--- config.mk ---
export PLATFORM = ihp-sg13g2
export DESIGN_NAME = inst_mem_loader_flat
export DESIGN_NICKNAME = d
export VERILOG_FILES = /design/src/rtl/inst_mem_loader_pkg.sv /design/src/rtl/inst_mem_loader_if.sv /design/src/rtl/inst_mem_loader_word_assembler.sv /design/src/rtl/inst_mem_loader.sv /design/src/flat_wrapper.sv
export SDC_FILE = /design/constraint.sdc
export NUM_CORES = 1
export LEC_CHECK = 0
export BUFFER_PORTS_ARGS = -buffer_cell sg13g2_buf_2
export CELL_PAD_IN_SITES_DETAIL_PLACEMENT = 2
export CELL_PAD_IN_SITES_GLOBAL_PLACEMENT = 2
export CORE_UTILIZATION = 33
export CTS_CLUSTER_SIZE = 7
export DETAILED_ROUTE_END_ITERATION = 10
export PLACE_DENSITY_LB_ADDON = 0.1
export SYNTH_ARGS = -nofsm -noshare
export SYNTH_HDL_FRONTEND = slang
export SYNTH_SLANG_ARGS = --single-unit
export TNS_END_PERCENT = 10
--- constraint.sdc ---
create_clock -name clk -period 1.07 [get_ports clk]
set_input_delay 0.214 -clock clk [delete_from_list [all_inputs] [get_ports clk]]
set_output_delay 0.214 -clock clk [all_outputs]
set_load 0.05 [all_outputs]
--- src/rtl/inst_mem_loader_pkg.sv ---
// Shared definitions for the instruction-memory loader: FSM states and frame constants.
package inst_mem_loader_pkg;

  typedef enum logic [2:0] {
    S_IDLE,
    S_LEN_LO,
    S_LEN_HI,
    S_DATA,
    S_WRITE,
    S_DONE,
    S_ERR
  } state_t;

  localparam int HDR_BYTES      = 2;
  localparam int BYTES_PER_WORD = 4;

endpackage

--- src/rtl/inst_mem_loader_if.sv ---
// Byte-stream, memory-write and status bundle between the loader and its surroundings.
interface inst_mem_loader_if #(
  parameter int ADDR_W = 7
);
  logic              start;
  logic [7:0]        rx_data;
  logic              rx_valid;
  logic              rx_ready;
  logic              mem_we;
  logic [ADDR_W-1:0] mem_addr;
  logic [31:0]       mem_wdata;
  logic              busy;
  logic              done;
  logic              err;
  logic [ADDR_W:0]   word_count;

  modport master (
    input  start, rx_data, rx_valid,
    output rx_ready, mem_we, mem_addr, mem_wdata, busy, done, err, word_count
  );

  modport slave (
    output start, rx_data, rx_valid,
    input  rx_ready, mem_we, mem_addr, mem_wdata, busy, done, err, word_count
  );
endinterface

--- src/rtl/inst_mem_loader_word_assembler.sv ---
// Collects bytes LSB first into a 32-bit word; o_full marks the byte that completes it.
module inst_mem_loader_word_assembler
  import inst_mem_loader_pkg::*;
(
  input  logic        clk,
  input  logic        rst,
  input  logic        i_clr,
  input  logic        i_load,
  input  logic [7:0]  i_byte,
  output logic [31:0] o_word,
  output logic        o_full
);

  logic [1:0]  r_idx;
  logic [31:0] r_word;

  // Right shift: after four loads the first byte sits in bits [7:0].
  always_ff @(posedge clk) begin
    if (rst) begin
      r_idx  <= '0;
      r_word <= '0;
    end else begin
      if (i_clr)
        r_idx <= '0;
      else if (i_load)
        r_idx <= r_idx + 2'd1;
      if (i_load)
        r_word <= {i_byte, r_word[31:8]};
    end
  end

  assign o_full = i_load && (r_idx == 2'(BYTES_PER_WORD - 1));
  assign o_word = r_word;

endmodule

--- src/rtl/inst_mem_loader.sv ---
// Loads a length-prefixed byte stream into instruction memory, holding the core busy meanwhile.
module inst_mem_loader
  import inst_mem_loader_pkg::*;
#(
  parameter int DEPTH  = 128,
  parameter int ADDR_W = 7
) (
  input  logic               clk,
  input  logic               rst,
  inst_mem_loader_if.master  bus
);

  state_t            r_state;
  logic              r_rx_ready;
  logic              r_mem_we;
  logic [ADDR_W-1:0] r_mem_addr;
  logic              r_busy;
  logic              r_done;
  logic              r_err;
  logic [ADDR_W:0]   r_word_count;
  logic [15:0]       r_len;

  logic              w_accept;
  logic              w_load;
  logic              w_clr;
  logic              w_full;
  logic [31:0]       w_word;
  logic [15:0]       w_len_full;
  logic [ADDR_W:0]   w_count_nxt;

  assign w_accept    = bus.rx_valid & r_rx_ready;
  assign w_load      = w_accept && (r_state == S_DATA);
  assign w_clr       = w_accept && (r_state == S_LEN_HI);
  assign w_len_full  = {bus.rx_data, r_len[7:0]};
  assign w_count_nxt = r_word_count + 1'b1;

  inst_mem_loader_word_assembler u_asm (
    .clk    (clk),
    .rst    (rst),
    .i_clr  (w_clr),
    .i_load (w_load),
    .i_byte (bus.rx_data),
    .o_word (w_word),
    .o_full (w_full)
  );

  always_ff @(posedge clk) begin
    if (rst) begin
      r_state      <= S_IDLE;
      r_rx_ready   <= 1'b0;
      r_mem_we     <= 1'b0;
      r_mem_addr   <= '0;
      r_busy       <= 1'b0;
      r_done       <= 1'b0;
      r_err        <= 1'b0;
      r_word_count <= '0;
      r_len        <= '0;
    end else begin
      r_mem_we <= 1'b0;
      case (r_state)
        S_IDLE, S_DONE, S_ERR: begin
          if (bus.start) begin
            r_state      <= S_LEN_LO;
            r_done       <= 1'b0;
            r_err        <= 1'b0;
            r_word_count <= '0;
            r_busy       <= 1'b1;
            r_rx_ready   <= 1'b1;
          end
        end
        S_LEN_LO: begin
          if (w_accept) begin
            r_len[7:0] <= bus.rx_data;
            r_state    <= S_LEN_HI;
          end
        end
        S_LEN_HI: begin
          if (w_accept) begin
            r_len <= w_len_full;
            if (w_len_full == 16'd0) begin
              r_state    <= S_DONE;
              r_busy     <= 1'b0;
              r_done     <= 1'b1;
              r_rx_ready <= 1'b0;
            end else if (w_len_full > 16'(DEPTH)) begin
              r_state    <= S_ERR;
              r_busy     <= 1'b0;
              r_err      <= 1'b1;
              r_rx_ready <= 1'b0;
            end else begin
              r_state <= S_DATA;
            end
          end
        end
        S_DATA: begin
          // Word is complete in the assembler at this edge; drop ready for the write cycle.
          if (w_full) begin
            r_state    <= S_WRITE;
            r_rx_ready <= 1'b0;
            r_mem_we   <= 1'b1;
            r_mem_addr <= r_word_count[ADDR_W-1:0];
          end
        end
        S_WRITE: begin
          r_word_count <= w_count_nxt;
          if (16'(w_count_nxt) == r_len) begin
            r_state <= S_DONE;
            r_busy  <= 1'b0;
            r_done  <= 1'b1;
          end else begin
            r_state    <= S_DATA;
            r_rx_ready <= 1'b1;
          end
        end
        default: r_state <= S_IDLE;
      endcase
    end
  end

  assign bus.rx_ready   = r_rx_ready;
  assign bus.mem_we     = r_mem_we;
  assign bus.mem_addr   = r_mem_addr;
  assign bus.mem_wdata  = w_word;
  assign bus.busy       = r_busy;
  assign bus.done       = r_done;
  assign bus.err        = r_err;
  assign bus.word_count = r_word_count;

endmodule

--- src/flat_wrapper.sv ---
// flat-port wrapper written by rule: the top's interface ports become plain ports
module inst_mem_loader_flat import inst_mem_loader_pkg::*;
#(
  parameter int DEPTH  = 128,
  parameter int ADDR_W = 7
)
  (clk, rst, bus_start, bus_rx_data, bus_rx_valid, bus_rx_ready, bus_mem_we, bus_mem_addr, bus_mem_wdata, bus_busy, bus_done, bus_err, bus_word_count);
  inst_mem_loader_if #(.ADDR_W(ADDR_W)) bus_i ();
  input  logic clk;
  input  logic rst;
  input wire logic [$bits(bus_i.start)-1:0] bus_start;
  input wire logic [$bits(bus_i.rx_data)-1:0] bus_rx_data;
  input wire logic [$bits(bus_i.rx_valid)-1:0] bus_rx_valid;
  output wire logic [$bits(bus_i.rx_ready)-1:0] bus_rx_ready;
  output wire logic [$bits(bus_i.mem_we)-1:0] bus_mem_we;
  output wire logic [$bits(bus_i.mem_addr)-1:0] bus_mem_addr;
  output wire logic [$bits(bus_i.mem_wdata)-1:0] bus_mem_wdata;
  output wire logic [$bits(bus_i.busy)-1:0] bus_busy;
  output wire logic [$bits(bus_i.done)-1:0] bus_done;
  output wire logic [$bits(bus_i.err)-1:0] bus_err;
  output wire logic [$bits(bus_i.word_count)-1:0] bus_word_count;
  assign bus_i.start = bus_start;
  assign bus_i.rx_data = bus_rx_data;
  assign bus_i.rx_valid = bus_rx_valid;
  assign bus_rx_ready = bus_i.rx_ready;
  assign bus_mem_we = bus_i.mem_we;
  assign bus_mem_addr = bus_i.mem_addr;
  assign bus_mem_wdata = bus_i.mem_wdata;
  assign bus_busy = bus_i.busy;
  assign bus_done = bus_i.done;
  assign bus_err = bus_i.err;
  assign bus_word_count = bus_i.word_count;
  inst_mem_loader #(.DEPTH(DEPTH), .ADDR_W(ADDR_W)) u_core (.clk(clk), .rst(rst), .bus(bus_i));
endmodule
==> metrics.md, run 1 <==
| Metric | Value |
|---|---|
| FF+latch count, synth | `73` |
| Post-Place Cells | `646` |
| FF-to-FF Start | `u_core.bus.word_count[2]` |
| Critical path startpoint | `u_core.bus.word_count[2]` |
| Hold buffers post-CTS | `0` |
| Rel. slew slack | `0.9079` |
| Most frequent cell after synthesis | `nand2_1` |
| Min cycle time layout | `1.247 ns` |
| Max-fanout violation count | `1` |
| CTS tree | `done` |
| Length of the first detailed-routing pass in iterations | `4` |
| Tap cell count | `0` |
| Vias in the first global route | `3,969` |
| Crit path DAT | `1.43 ns` |
| Post-synthesis cell type with the largest combined area | `dfrbpq_1` |
| Fill cells | `1,276` |
| Violated checks | `max-fanout violations, negative setup slack` |
| Finished Layout Cells | `just under 700` |
| RSZ-0062 raised after global routing | `true` |
| Largest net degree at the start of global routing | `17` |
| Initial antenna violation count | `0` |
| Drt initial violations | `148` |
| Max-slew violations | `0` |
| CP Class | `reg2reg` |
| Cell leakage power | `663.3 nW` |
| All-Layer GR Usage | `0.07686` |
| Cell count after synthesis | `414` |
| Rows | `37` |
| Buffers on Ports | `63` |
| Antenna Cells | `0` |
| Die width | `around 180 um` |
| Num ports | `64` |
| Congestion Overflow GR | `0` |
| Layout cell share with drive strength beyond 1 | `0.2694` |
| Worst-path maximum fanout | `5` |
| Critical-path top delay cell | `or4_1` |
| Seq/Total Area, Yosys | `0.5377` |
| Reg area | `3596 um^2` |
| MaxCap Viol Count | `0` |
| WP buf/inv | `1` |
| Initial Utilization | `0.3359` |
| Multi-input logic area | `3019 um^2` |
| Crit-path cells | `nand4_1 > buf_2 > nor2_2 > mux2_1 > o21ai_1 > or4_1 > a21o_1` |
| Final worst-path cycle share | `1.166` |
| Crit path max-delay family | `simple AND/OR/NAND/NOR gates` |
| Critical Path End Type | `flip-flop` |
| Routed wire per std cell | `25.40 um` |
| HP Class | `in2reg` |
| TritonCTS buffer count | `17` |
| Routability Congestion | `0.5026` |
| Netlist cell types | `30` |
| Hold path startpoint | `rst` |
| Ys flop type | `dfrbpq_1` |
| Synth-to-Final Area Change | `50.14%` |
| Synth warnings | `1` |
| Residual DRC | `0` |
| Placement Setup Slack | `-0.2386 ns` |
| CTS max path bufs | `2` |
| Synth top cells by count | `98 x nand2_1, 73 x dfrbpq_1, 65 x a21oi_1, 24 x nor2_1, 18 x buf_1` |
| Vias per cell | `5.272` |
| Post-route cell area | `9986 um^2` |
| FMAX | `0.8017 GHz` |
| Total Nets Final | `682` |
| Detailed Route WL | `17.35 mm` |
| Post-layout util | `0.5043` |
| Via count | `3,601` |
| Mean Syn Cell Area | `16.07 um^2` |
| Max VDD drop | `10.52 mV` |
| Clock slew at reported path FFs | `0.03 ns` |
| Detailed Place HPWL | `around 13 mm` |
| Placement Cell Area | `8686 um^2` |
| Yosys top cell area share | `0.5377` |
| Hold Fails Final Rpt | `0` |
| CTS root buffer | `buf_8` |
| First-pass GRT wire length | `27.09 mm` |
| Antenna Nets Post-Route | `0` |
| # setup viols final | `15` |
| Outcome | `finished with violations` |
| Critical Path RT | `1.25 ns` |
| Clk sinks | `73` |
| Cell area after synthesis | `6652 um^2` |
| Dominant cells by area after synthesis | `dfrbpq_1 54%, nand2_1 11%, a21oi_1 8.9%` |
| Core area | `around 20,000 um^2` |
| Critical Path Start Type | `flip-flop` |
| Worst Skew | `0.008055 ns` |
| Pwr dens | `902.0 nW/um^2` |
| Worst-Skew Late Latency | `roughly 0.3 ns` |
| Die Span Y | `between 150 and 200 um` |
| Measured slew at the worst slew-check pin | `around 0.23 ns` |
| Die area | `31,320 um^2` |
| # H-tree levels | `4` |
| Crit-path max cell delay | `0.29 ns` |
| Final WS setup | `-0.1774 ns` |
==> metal layers <==
| layer | routed length [um] | up-vias | GRT usage |
|---|---|---|---|
| Metal4 | 88 | 0 | 0 |
| Metal2 | 10080 | 1653 | 0.2036 |
| Metal1 | - | 1925 | - |
| Metal5 | 0 | - | 0 |
| Metal3 | 7178 | 23 | 0.1138 |
==> state kept, by name, indices dropped and copies added, names as in the netlist, 2 cells and up <==
name,count
u_core.bus.mem_addr,7
u_core.bus.word_count,8
u_core.r_len,16
u_core.r_state,3
u_core.u_asm.o_word,32
u_core.u_asm.r_idx,2
==> metrics by stage <==
stage,hold WS (ns),power [mW],TNS [ns]
2_1_floorplan,0.2831,4.833,-1.091
3_3_place_gp,0.2763,5.439,-5.998
3_5_place_dp,0.2862,5.510,-7.543
4_1_cts,0.1364,8.966,-1.089
5_1_grt,0.1473,9.390,-2.894
6_report,0.1495,9.007,-1.088
==> power by group <==
part	total [mW]	switching [mW]	internal (mW)
clock	3.33	0.992	2.34
combinational	1.67	0.930	0.740
sequential	4.01	0.0991	3.91
==> timing repair <==
item	CTS	global route
pin swaps	15	23
gates resized for setup	26	54
setup endpoints to repair	70	68
endpoints found under the hold margin	0	0
setup buffers	3	3
==> layout make-up <==
class / count / area share
inverters: 11 / 0.006359
flip-flops and latches: 73 / 0.3601
multi-input cells: 306 / 0.3023
clock buffers: 25 / 0.08085
clock inverters: 7 / 0.003815
tie cells: 73 / 0.05305
repair buffers: 188 / 0.1935
==> final timing paths <==
check,to,slack [ns],cells after the start
worst max-delay path,u_core.r_state[1],-0.18,7
worst min-delay path,u_core.u_asm.r_idx[1],0.15,2
worst max register to register,u_core.r_state[1],-0.18,7
worst min register to register,u_core.bus.err,0.29,2
==> cell usage in the layout (no fill, tap or decap) <==
cell      netlist  layout
tiehi           1      73
nand2b_1       15      14
nand3_1         8       8
nand2_1        98      83
nor2b_2         0       1
and4_1          1       1
nand2b_2        1       2
nor2b_1         7       6
dfrbpq_1       73      62
nor2_2          1       4
inv_2           0       2
buf_2           2      78
nor3_2          2       4
nand2_2         0      15
xor2_1          6       6
buf_1          18      86
buf_8           0      19
a221oi_1        6       6
a21oi_1        65      50
nand4_1         5       5
nor3_1          8       6
buf_4           3      13
nor4_1          8       5
or4_1           1       1
and2_1         13      13
xnor2_1         5       5
nor2_1         24      21
inv_1          11      16
buf_16          0      17
dfrbpq_2        0      11
nand3b_1        1       1
a21o_1          6       6
a22oi_1         6       6
o21ai_1        10      10
nor4_2          0       3
or3_1           1       1
a21oi_2         0      15
mux2_1          8       8
==> worst register-to-register path, stage delays in order (launching register included) <==
cell,delay [ns]
dfrbpq_2,0.21
nand4_1,0.11
buf_2,0.12
nor2_2,0.07
mux2_1,0.11
o21ai_1,0.09
or4_1,0.29
a21o_1,0.13
==> kinds of logic after synthesis <==
| group | Yosys count | share of synthesized area |
|---|---|---|
| DFF | 73 | 0.5377 |
| buffers and inverters | 34 | 0.03792 |
| and+or+nand+nor | 194 | 0.2409 |
| xor gates and xnor gates | 11 | 0.02401 |
| muxes | 8 | 0.02182 |
| AOI/OAI and AO/OA | 93 | 0.1366 |
| other | 1 | 0.001091 |
(Power assumes the default switching activity.)
==> run 2, diff against run 1 <==
--- a/config.mk
+++ b/config.mk
@@ -5,6 +5,7 @@
 export SDC_FILE = /design/constraint.sdc
 export NUM_CORES = 1
 export LEC_CHECK = 0
+export ABC_AREA = 1
 export BUFFER_PORTS_ARGS = -buffer_cell sg13g2_buf_2
 export CELL_PAD_IN_SITES_DETAIL_PLACEMENT = 2
 export CELL_PAD_IN_SITES_GLOBAL_PLACEMENT = 2
==> constraint.sdc (replaced) <==
create_clock -name clk -period 1 [get_ports clk]
set_input_delay 0.2 -clock clk [delete_from_list [all_inputs] [get_ports clk]]
set_output_delay 0.2 -clock clk [all_outputs]
set_load 0.05 [all_outputs]
==> run 2 against run 1 <==
Effect of this change: the flow still finishes with violations (max-fanout violations, negative setup slack); setup slack got worse by 0.22 ns; area after synthesis is 6.8% lower; clock skew rose by 0.0026 ns; register-to-register slack got worse by 0.22 ns; critical path depth is 6 higher; sequential power up 7.7%; synthesized cell count is 5.1% lower; clock power decreased by 35%; power decreased by 8.0%; die area decreased by 5.5%; critical path type unchanged; largest power group unchanged.
==> metrics.md, run 2 <==
| Metric | Value |
|---|---|
| Mean Syn Cell Area | `roughly 16 um^2` |
| MaxCap Viol Count | `0` |
| Critical-path top delay cell | `dfrbpq_2` |
| Worst-Skew Late Latency | `0.34 ns` |
| Hold WS | `between 0.1 and 0.15 ns` |
| Die area | `29,610 um^2` |
| Synth top cells by count | `74 x a21oi_1, 73 x dfrbpq_1, 62 x o21ai_1, 56 x inv_1, 42 x nand2_1` |
| Worst Skew | `0.01067 ns` |
| TritonCTS buffer count | `17` |
| Initial Utilization | `0.3426` |
| Largest family of logic cells by synthesized area | `compound AO/OA/AOI/OAI gates` |
| Final WS setup | `-0.3991 ns` |
| Tap cell count | `0` |
| Fill cells | `around 1,200` |
| # H-tree levels | `4` |
| Max-slew violations | `0` |
| Drt initial violations | `116` |
| Core area | `18,100 um^2` |
| FF+latch count, synth | `73` |
| CTS root buffer | `buf_4` |
| Critical Path End Type | `flip-flop` |
| Violated checks | `max-fanout violations, negative setup slack` |
| Hold Path Depth | `4` |
| Crit-path cells | `nand2_2 > nor2_2 > inv_2 > nor2_2 > inv_4 > nor2b_2 > nand2_2 > a21oi_2 > inv_2 > buf_2 > a21oi_2 > and3_1 > a21oi_1` |
| Crit path DAT | `about 1.6 ns` |
| Crit-path max cell delay | `0.20 ns` |
| Buffers on Ports | `63` |
| Vias in the first global route | `3,798` |
| FMAX | `0.7147 GHz` |
| All-Layer GR Usage | `0.07642` |
| Clk sinks | `73` |
| Residual DRC | `0` |
| Rows | `35` |
| Pwr dens | `878.4 nW/um^2` |
| Most frequent cells in the layout | `105 x buf_1, 73 x tiehi, 72 x buf_2` |
| Post-layout util | `0.5214` |
| Layout cell share with drive strength beyond 1 | `0.2464` |
| Measured slew at the worst slew-check pin | `0.2022 ns` |
| Initial antenna violation count | `0` |
| Worst-path maximum fanout | `4` |
| Num ports | `64` |
| Min cycle time layout | `1.399 ns` |
| Cell count after synthesis | `393` |
| Detailed Route WL | `16.51 mm` |
| Synth warnings | `1` |
| Post-synthesis cell type with the largest combined area | `dfrbpq_1` |
| Die Span Y | `~170 um` |
| Outcome | `finished with violations` |
| Final worst-path cycle share | `1.399` |
| Compound-Gate Fraction of Synth Area | `0.2008` |
| Synth-to-Final Area Change | `52.21%` |
| # setup viols final | `68` |
| RSZ-0062 raised after global routing | `true` |
| Routability Congestion | `0.5013` |
| Antenna Cells | `0` |
| HP Class | `in2reg` |
| Routed wire per std cell | `~24 um` |
| Rel. slew slack | `0.9194` |
| Most frequent cell after synthesis | `a21oi_1` |
| Post-route cell area | `9437 um^2` |
| Seq/Total Area, Yosys | `0.5768` |
| Ys flop type | `dfrbpq_1` |
| Congestion Overflow GR | `0` |
| CTS max path bufs | `2` |
| Dominant cells by area after synthesis | `dfrbpq_1 58%, a21oi_1 11%, o21ai_1 9.1%` |
| Netlist cell types | `21` |
| WP buf/inv | `4` |
| Worst path depth | `13` |
| Yosys top cell area share | `0.5768` |
| Post-synthesis xor/xnor area fraction | `0.01639` |
| Die width | `172.1 um` |
| Post-synthesis mux area share | `0` |
| Critical Path RT | `~1.2 ns` |
| Via count | `around 3,400` |
| Clock slew at reported path FFs | `0.04 ns` |
| R2r worst-path depth | `13` |
| Simple-gate share of the synthesized area | `0.1352` |
| Crit path max-delay family | `simple AND/OR/NAND/NOR gates` |
| Most common cell after layout, fill and taps aside | `buf_1` |
| Length of the first detailed-routing pass in iterations | `4` |
| Antenna Nets Post-Route | `0` |
| Hold Fails Final Rpt | `0` |
| Max-fanout violation count | `1` |
| Max VDD drop | `between 15 and 20 mV` |
| Reg area | `approximately 3600 um^2` |
| CTS tree | `done` |
| Critical Path Start Type | `flip-flop` |
| Total Nets Final | `687` |
| Placement Cell Area | `8366 um^2` |
| Detailed Place HPWL | `12.19 mm` |
| Largest net degree at the start of global routing | `17` |
| Max FFs per register | `32` |
| Vias per cell | `4.983` |
| First-pass GRT wire length | `~25 mm` |
| Cell area after synthesis | `roughly 6200 um^2` |
| CP Class | `reg2reg` |
| Multi-input logic area | `2284 um^2` |
| Cell leakage power | `583.4 nW` |
[run 2: power by group]
group | switching (mW) | internal, mW | total (mW)
clock network | 0.881 | 1.30 | 2.18
logic | 1.07 | 0.716 | 1.79
registers | 0.0910 | 4.23 | 4.32
total | 2.05 | 6.24 | 8.29
[run 2: kinds of logic after synthesis]
family / Yosys count
AO/OA/AOI/OAI: 137
XOR/XNOR: 7
buffers and inverters: 73
flip-flops: 73
other: 1
AND/OR/NAND/NOR: 102
[run 2: timing repair]
item,CTS,global route
hold buffers,0,0
setup buffers,7,8
gates cloned,0,0
pin swaps,11,9
setup endpoints to repair,75,81
gates resized for setup,65,31
[run 2: layout make-up]
class,count,area share
flip-flops and latches,73,0.3805
tie cells,73,0.05614
inverters,57,0.03653
clock inverters,7,0.004038
repair buffers,207,0.2346
clock buffers,23,0.04614
multi-input cells,246,0.2421
[run 2: worst paths after layout]
| kind | start | to | slack (ns) |
|---|---|---|---|
| setup / recovery | u_core.r_state[1] | u_core.r_state[2] | -0.40 |
| hold / removal | bus_rx_data[1] | u_core.r_len[1] | 0.13 |
| setup reg to reg | u_core.r_state[1] | u_core.r_state[2] | -0.40 |
| hold reg to reg | u_core.bus.mem_addr[4] | u_core.bus.mem_addr[4] | 0.29 |
[run 2: through the flow]
stage | setup WS, ns | power (mW) | TNS (ns) | instances
floorplan | -0.3755 | 5.191 | -5.179 | 465
global placement | -0.3939 | 5.802 | -9.795 | 643
detailed placement | -0.3875 | 5.853 | -12.04 | 643
CTS | -0.3788 | 8.206 | -5.552 | 679
global route | -0.5992 | 8.691 | -14.90 | 686
finish | -0.3991 | 8.289 | -8.591 | 686
[run 2: worst reg2reg max path: stages (launching register included)]
cell and delay (ns):
dfrbpq_2 0.20, nand2_2 0.06, nor2_2 0.09, inv_2 0.05, nor2_2 0.10, inv_4 0.04
nor2b_2 0.07, nand2_2 0.08, a21oi_2 0.10, inv_2 0.05, buf_2 0.08, a21oi_2 0.12
and3_1 0.17, a21oi_1 0.06
[run 2: routing by layer]
layer / wire (um) / GRT usage / vias to the layer above
Metal1: - / - / 1871
Metal2: 10150 / 0.2118 / 1531
Metal3: 6237 / 0.1055 / 16
Metal4: 124 / 0 / 0
Metal5: 0 / 0 / -
==> run 3, diff against run 2 <==
--- a/config.mk
+++ b/config.mk
@@ -13,6 +13,7 @@
 export CTS_CLUSTER_SIZE = 7
 export DETAILED_ROUTE_END_ITERATION = 10
 export PLACE_DENSITY_LB_ADDON = 0.1
+export SKIP_LAST_GASP = 1
 export SYNTH_ARGS = -nofsm -noshare
 export SYNTH_HDL_FRONTEND = slang
 export SYNTH_SLANG_ARGS = --single-unit
==> run 3 against run 2 <==
Effect of this change: the run still ends with max-fanout violations, negative setup slack unresolved; global-route usage is 0.11 points lower; first-iteration DRC count up 1.7%; non-clock buffer count unchanged; setup slack got worse by 0.025 ns; combinational power decreased by 6%; critical path type unchanged; highest routed layer unchanged.
==> metrics.md, run 3 (synthesized netlist as in run 2, its figures left out) <==
| Metric | Value |
|---|---|
| Rel. slew slack | `0.8973` |
| Crit path DAT | `between 1.5 and 2 ns` |
| Tap cell count | `0` |
| Vias per cell | `about 5` |
| Die width | `172.1 um` |
| Critical Path RT | `1.21 ns` |
| Largest net degree at the start of global routing | `17` |
| Fill cells | `1,239` |
| Max-fanout violation count | `1` |
| Worst-path maximum fanout | `4` |
| Hold path startpoint | `bus_rx_data[1]` |
| Routed wire per std cell | `23.09 um` |
| TritonCTS buffer count | `17` |
| Antenna Nets Post-Route | `0` |
| Reg area | `3587 um^2` |
| Residual DRC | `0` |
| Max-slew violations | `0` |
| Critical path startpoint | `u_core.bus.word_count[0]` |
| Worst-Skew Late Latency | `~0.34 ns` |
| Hold buffers post-CTS | `0` |
| Initial antenna violation count | `0` |
| Rows | `35` |
| Last element of the critical path | `u_core.bus.rx_ready` |
| Buffers on Ports | `63` |
| Max VDD drop | `between 20 and 30 mV` |
| Congestion Overflow GR | `0` |
| Initial Utilization | `0.3426` |
| Post-layout util | `0.5030` |
| FF-to-FF Start | `u_core.bus.word_count[0]` |
| HP Class | `in2reg` |
| Outcome | `finished with violations` |
| Most frequent cells in the layout | `122 x buf_1, 74 x buf_2, 73 x tiehi` |
| Metal4 GRT Util | `0` |
| Length of the first detailed-routing pass in iterations | `4` |
| Pwr dens | `897.2 nW/um^2` |
| R2R setup slack | `-0.42 ns` |
| Vias in the first global route | `3,782` |
| CTS root buffer | `buf_4` |
| Die area | `29,610 um^2` |
| Min cycle time layout | `~1.4 ns` |
| CP Class | `reg2reg` |
| FMAX | `approximately 0.7 GHz` |
| Die Span Y | `172.1 um` |
| Clock slew at reported path FFs | `0.04 ns` |
| Core area | `18,100 um^2` |
| Critical Path End Type | `flip-flop` |
| Total Nets Final | `687` |
| All-Layer GR Usage | `0.07527` |
| CTS tree | `done` |
| Most common cell after layout, fill and taps aside | `buf_1` |
| Detailed Place HPWL | `around 12 mm` |
| Measured slew at the worst slew-check pin | `0.2575 ns` |
| Hold WS | `0.1353 ns` |
| Via count | `3,428` |
| RSZ-0062 raised after global routing | `true` |
| Violated checks | `max-fanout violations, negative setup slack` |
| Final WS setup | `-0.4238 ns` |
| Reg2reg end | `u_core.bus.rx_ready` |
| Synth-to-Final Area Change | `46.82%` |
| Critical Path Start Type | `flip-flop` |
| Cell leakage power | `591.4 nW` |
| # setup viols final | `75` |
| Layout cell share with drive strength beyond 1 | `0.2099` |
| Metal2 usage | `0.2069` |
| Hold Fails Final Rpt | `0` |
| Antenna Cells | `0` |
| MaxCap Viol Count | `0` |
| CTS max path bufs | `2` |
| GRT Metal3 Usage | `0.1053` |
| Routability Congestion | `0.5013` |
| Detailed Route WL | `15.84 mm` |
| R2r worst-path depth | `12` |
| Multi-input logic area | `between 2000 and 2500 um^2` |
| Drt initial violations | `118` |
| # H-tree levels | `4` |
| Setup TNS | `-9.278 ns` |
| Clk sinks | `73` |
| Worst Skew | `roughly 0.0074 ns` |
| Final worst-path cycle share | `1.424` |
| GR peak layer | `Metal2` |
| First-pass GRT wire length | `about 25 mm` |
| Max FFs per register | `32` |
| Num ports | `64` |
## run 3: cell count changes in the layout (fill, tap and decap cells not counted), moves of 2 or more
| cell | change |
|---|---|
| buf_1 | +17 |
| buf_8 | -14 |
| buf_4 | -4 |
| buf_2 | +2 |
| dfrbpq_1 | +2 |
| dfrbpq_2 | -2 |
| inv_1 | +2 |
## run 3: layout make-up
type	instances	area share
clock inverter	7	0.004186
clock buffer	23	0.04784
multi-input combinational	246	0.2488
sequential	73	0.3941
tie	73	0.05820
inverter	57	0.03588
timing repair buffer	207	0.2111
## run 3: critical path, stage by stage, from the launching register on
cell,delay [ns]
dfrbpq_2,0.21
nand3_1,0.11
buf_1,0.10
nor2_2,0.07
nand3_1,0.13
nand2b_1,0.10
nand3_1,0.08
nand2_1,0.05
nor2b_2,0.11
nand3_1,0.12
nand2_1,0.07
nand2_1,0.07
a21oi_1,0.07
## run 3: how the worst min path moves through the flow
| stage | to | slack (ns) | cells after the start |
|---|---|---|---|
| after floorplan | u_core.u_asm.r_idx[0] | 0.26 | 1 |
| after global routing | u_core.r_len[1] | 0.10 | 4 |
| after CTS | u_core.r_len[1] | 0.13 | 4 |
| after detailed placement | u_core.bus.mem_addr[4] | 0.28 | 2 |
| after global placement | u_core.bus.mem_addr[2] | 0.28 | 2 |
| final | u_core.r_len[9] | 0.14 | 4 |
## run 3: per-stage QoR
step	cell area [um^2]	std cells	total power [mW]	worst slack (ns)
2_1_floorplan	6755	465	5.191	-0.3755
3_3_place_gp	8366	643	5.802	-0.3939
3_5_place_dp	8366	643	5.853	-0.3875
4_1_cts	8952	679	8.167	-0.3788
5_1_grt	9103	686	8.574	-0.6106
6_report	9103	686	8.167	-0.4238
## run 3: repair_timing
| action | 4_1_cts | 5_1_grt |
|---|---|---|
| setup buffers | 7 | 10 |
| pin swaps | 10 | 6 |
| resized for setup | 22 | 15 |
| endpoints found under the setup margin | 75 | 82 |
## run 3: power by group
group	internal [mW]	total, mW	switching [mW]
logic	0.653	1.69	1.03
registers	4.23	4.32	0.0889
clock network	1.29	2.16	0.867
total	6.18	8.17	1.99
## run 3: layer usage
layer | routed length (um) | share of wire
Metal2 | 9509 | 0.60
Metal3 | 6119 | 0.39
Metal4 | 210 | 0.013
Metal5 | 0 | 0
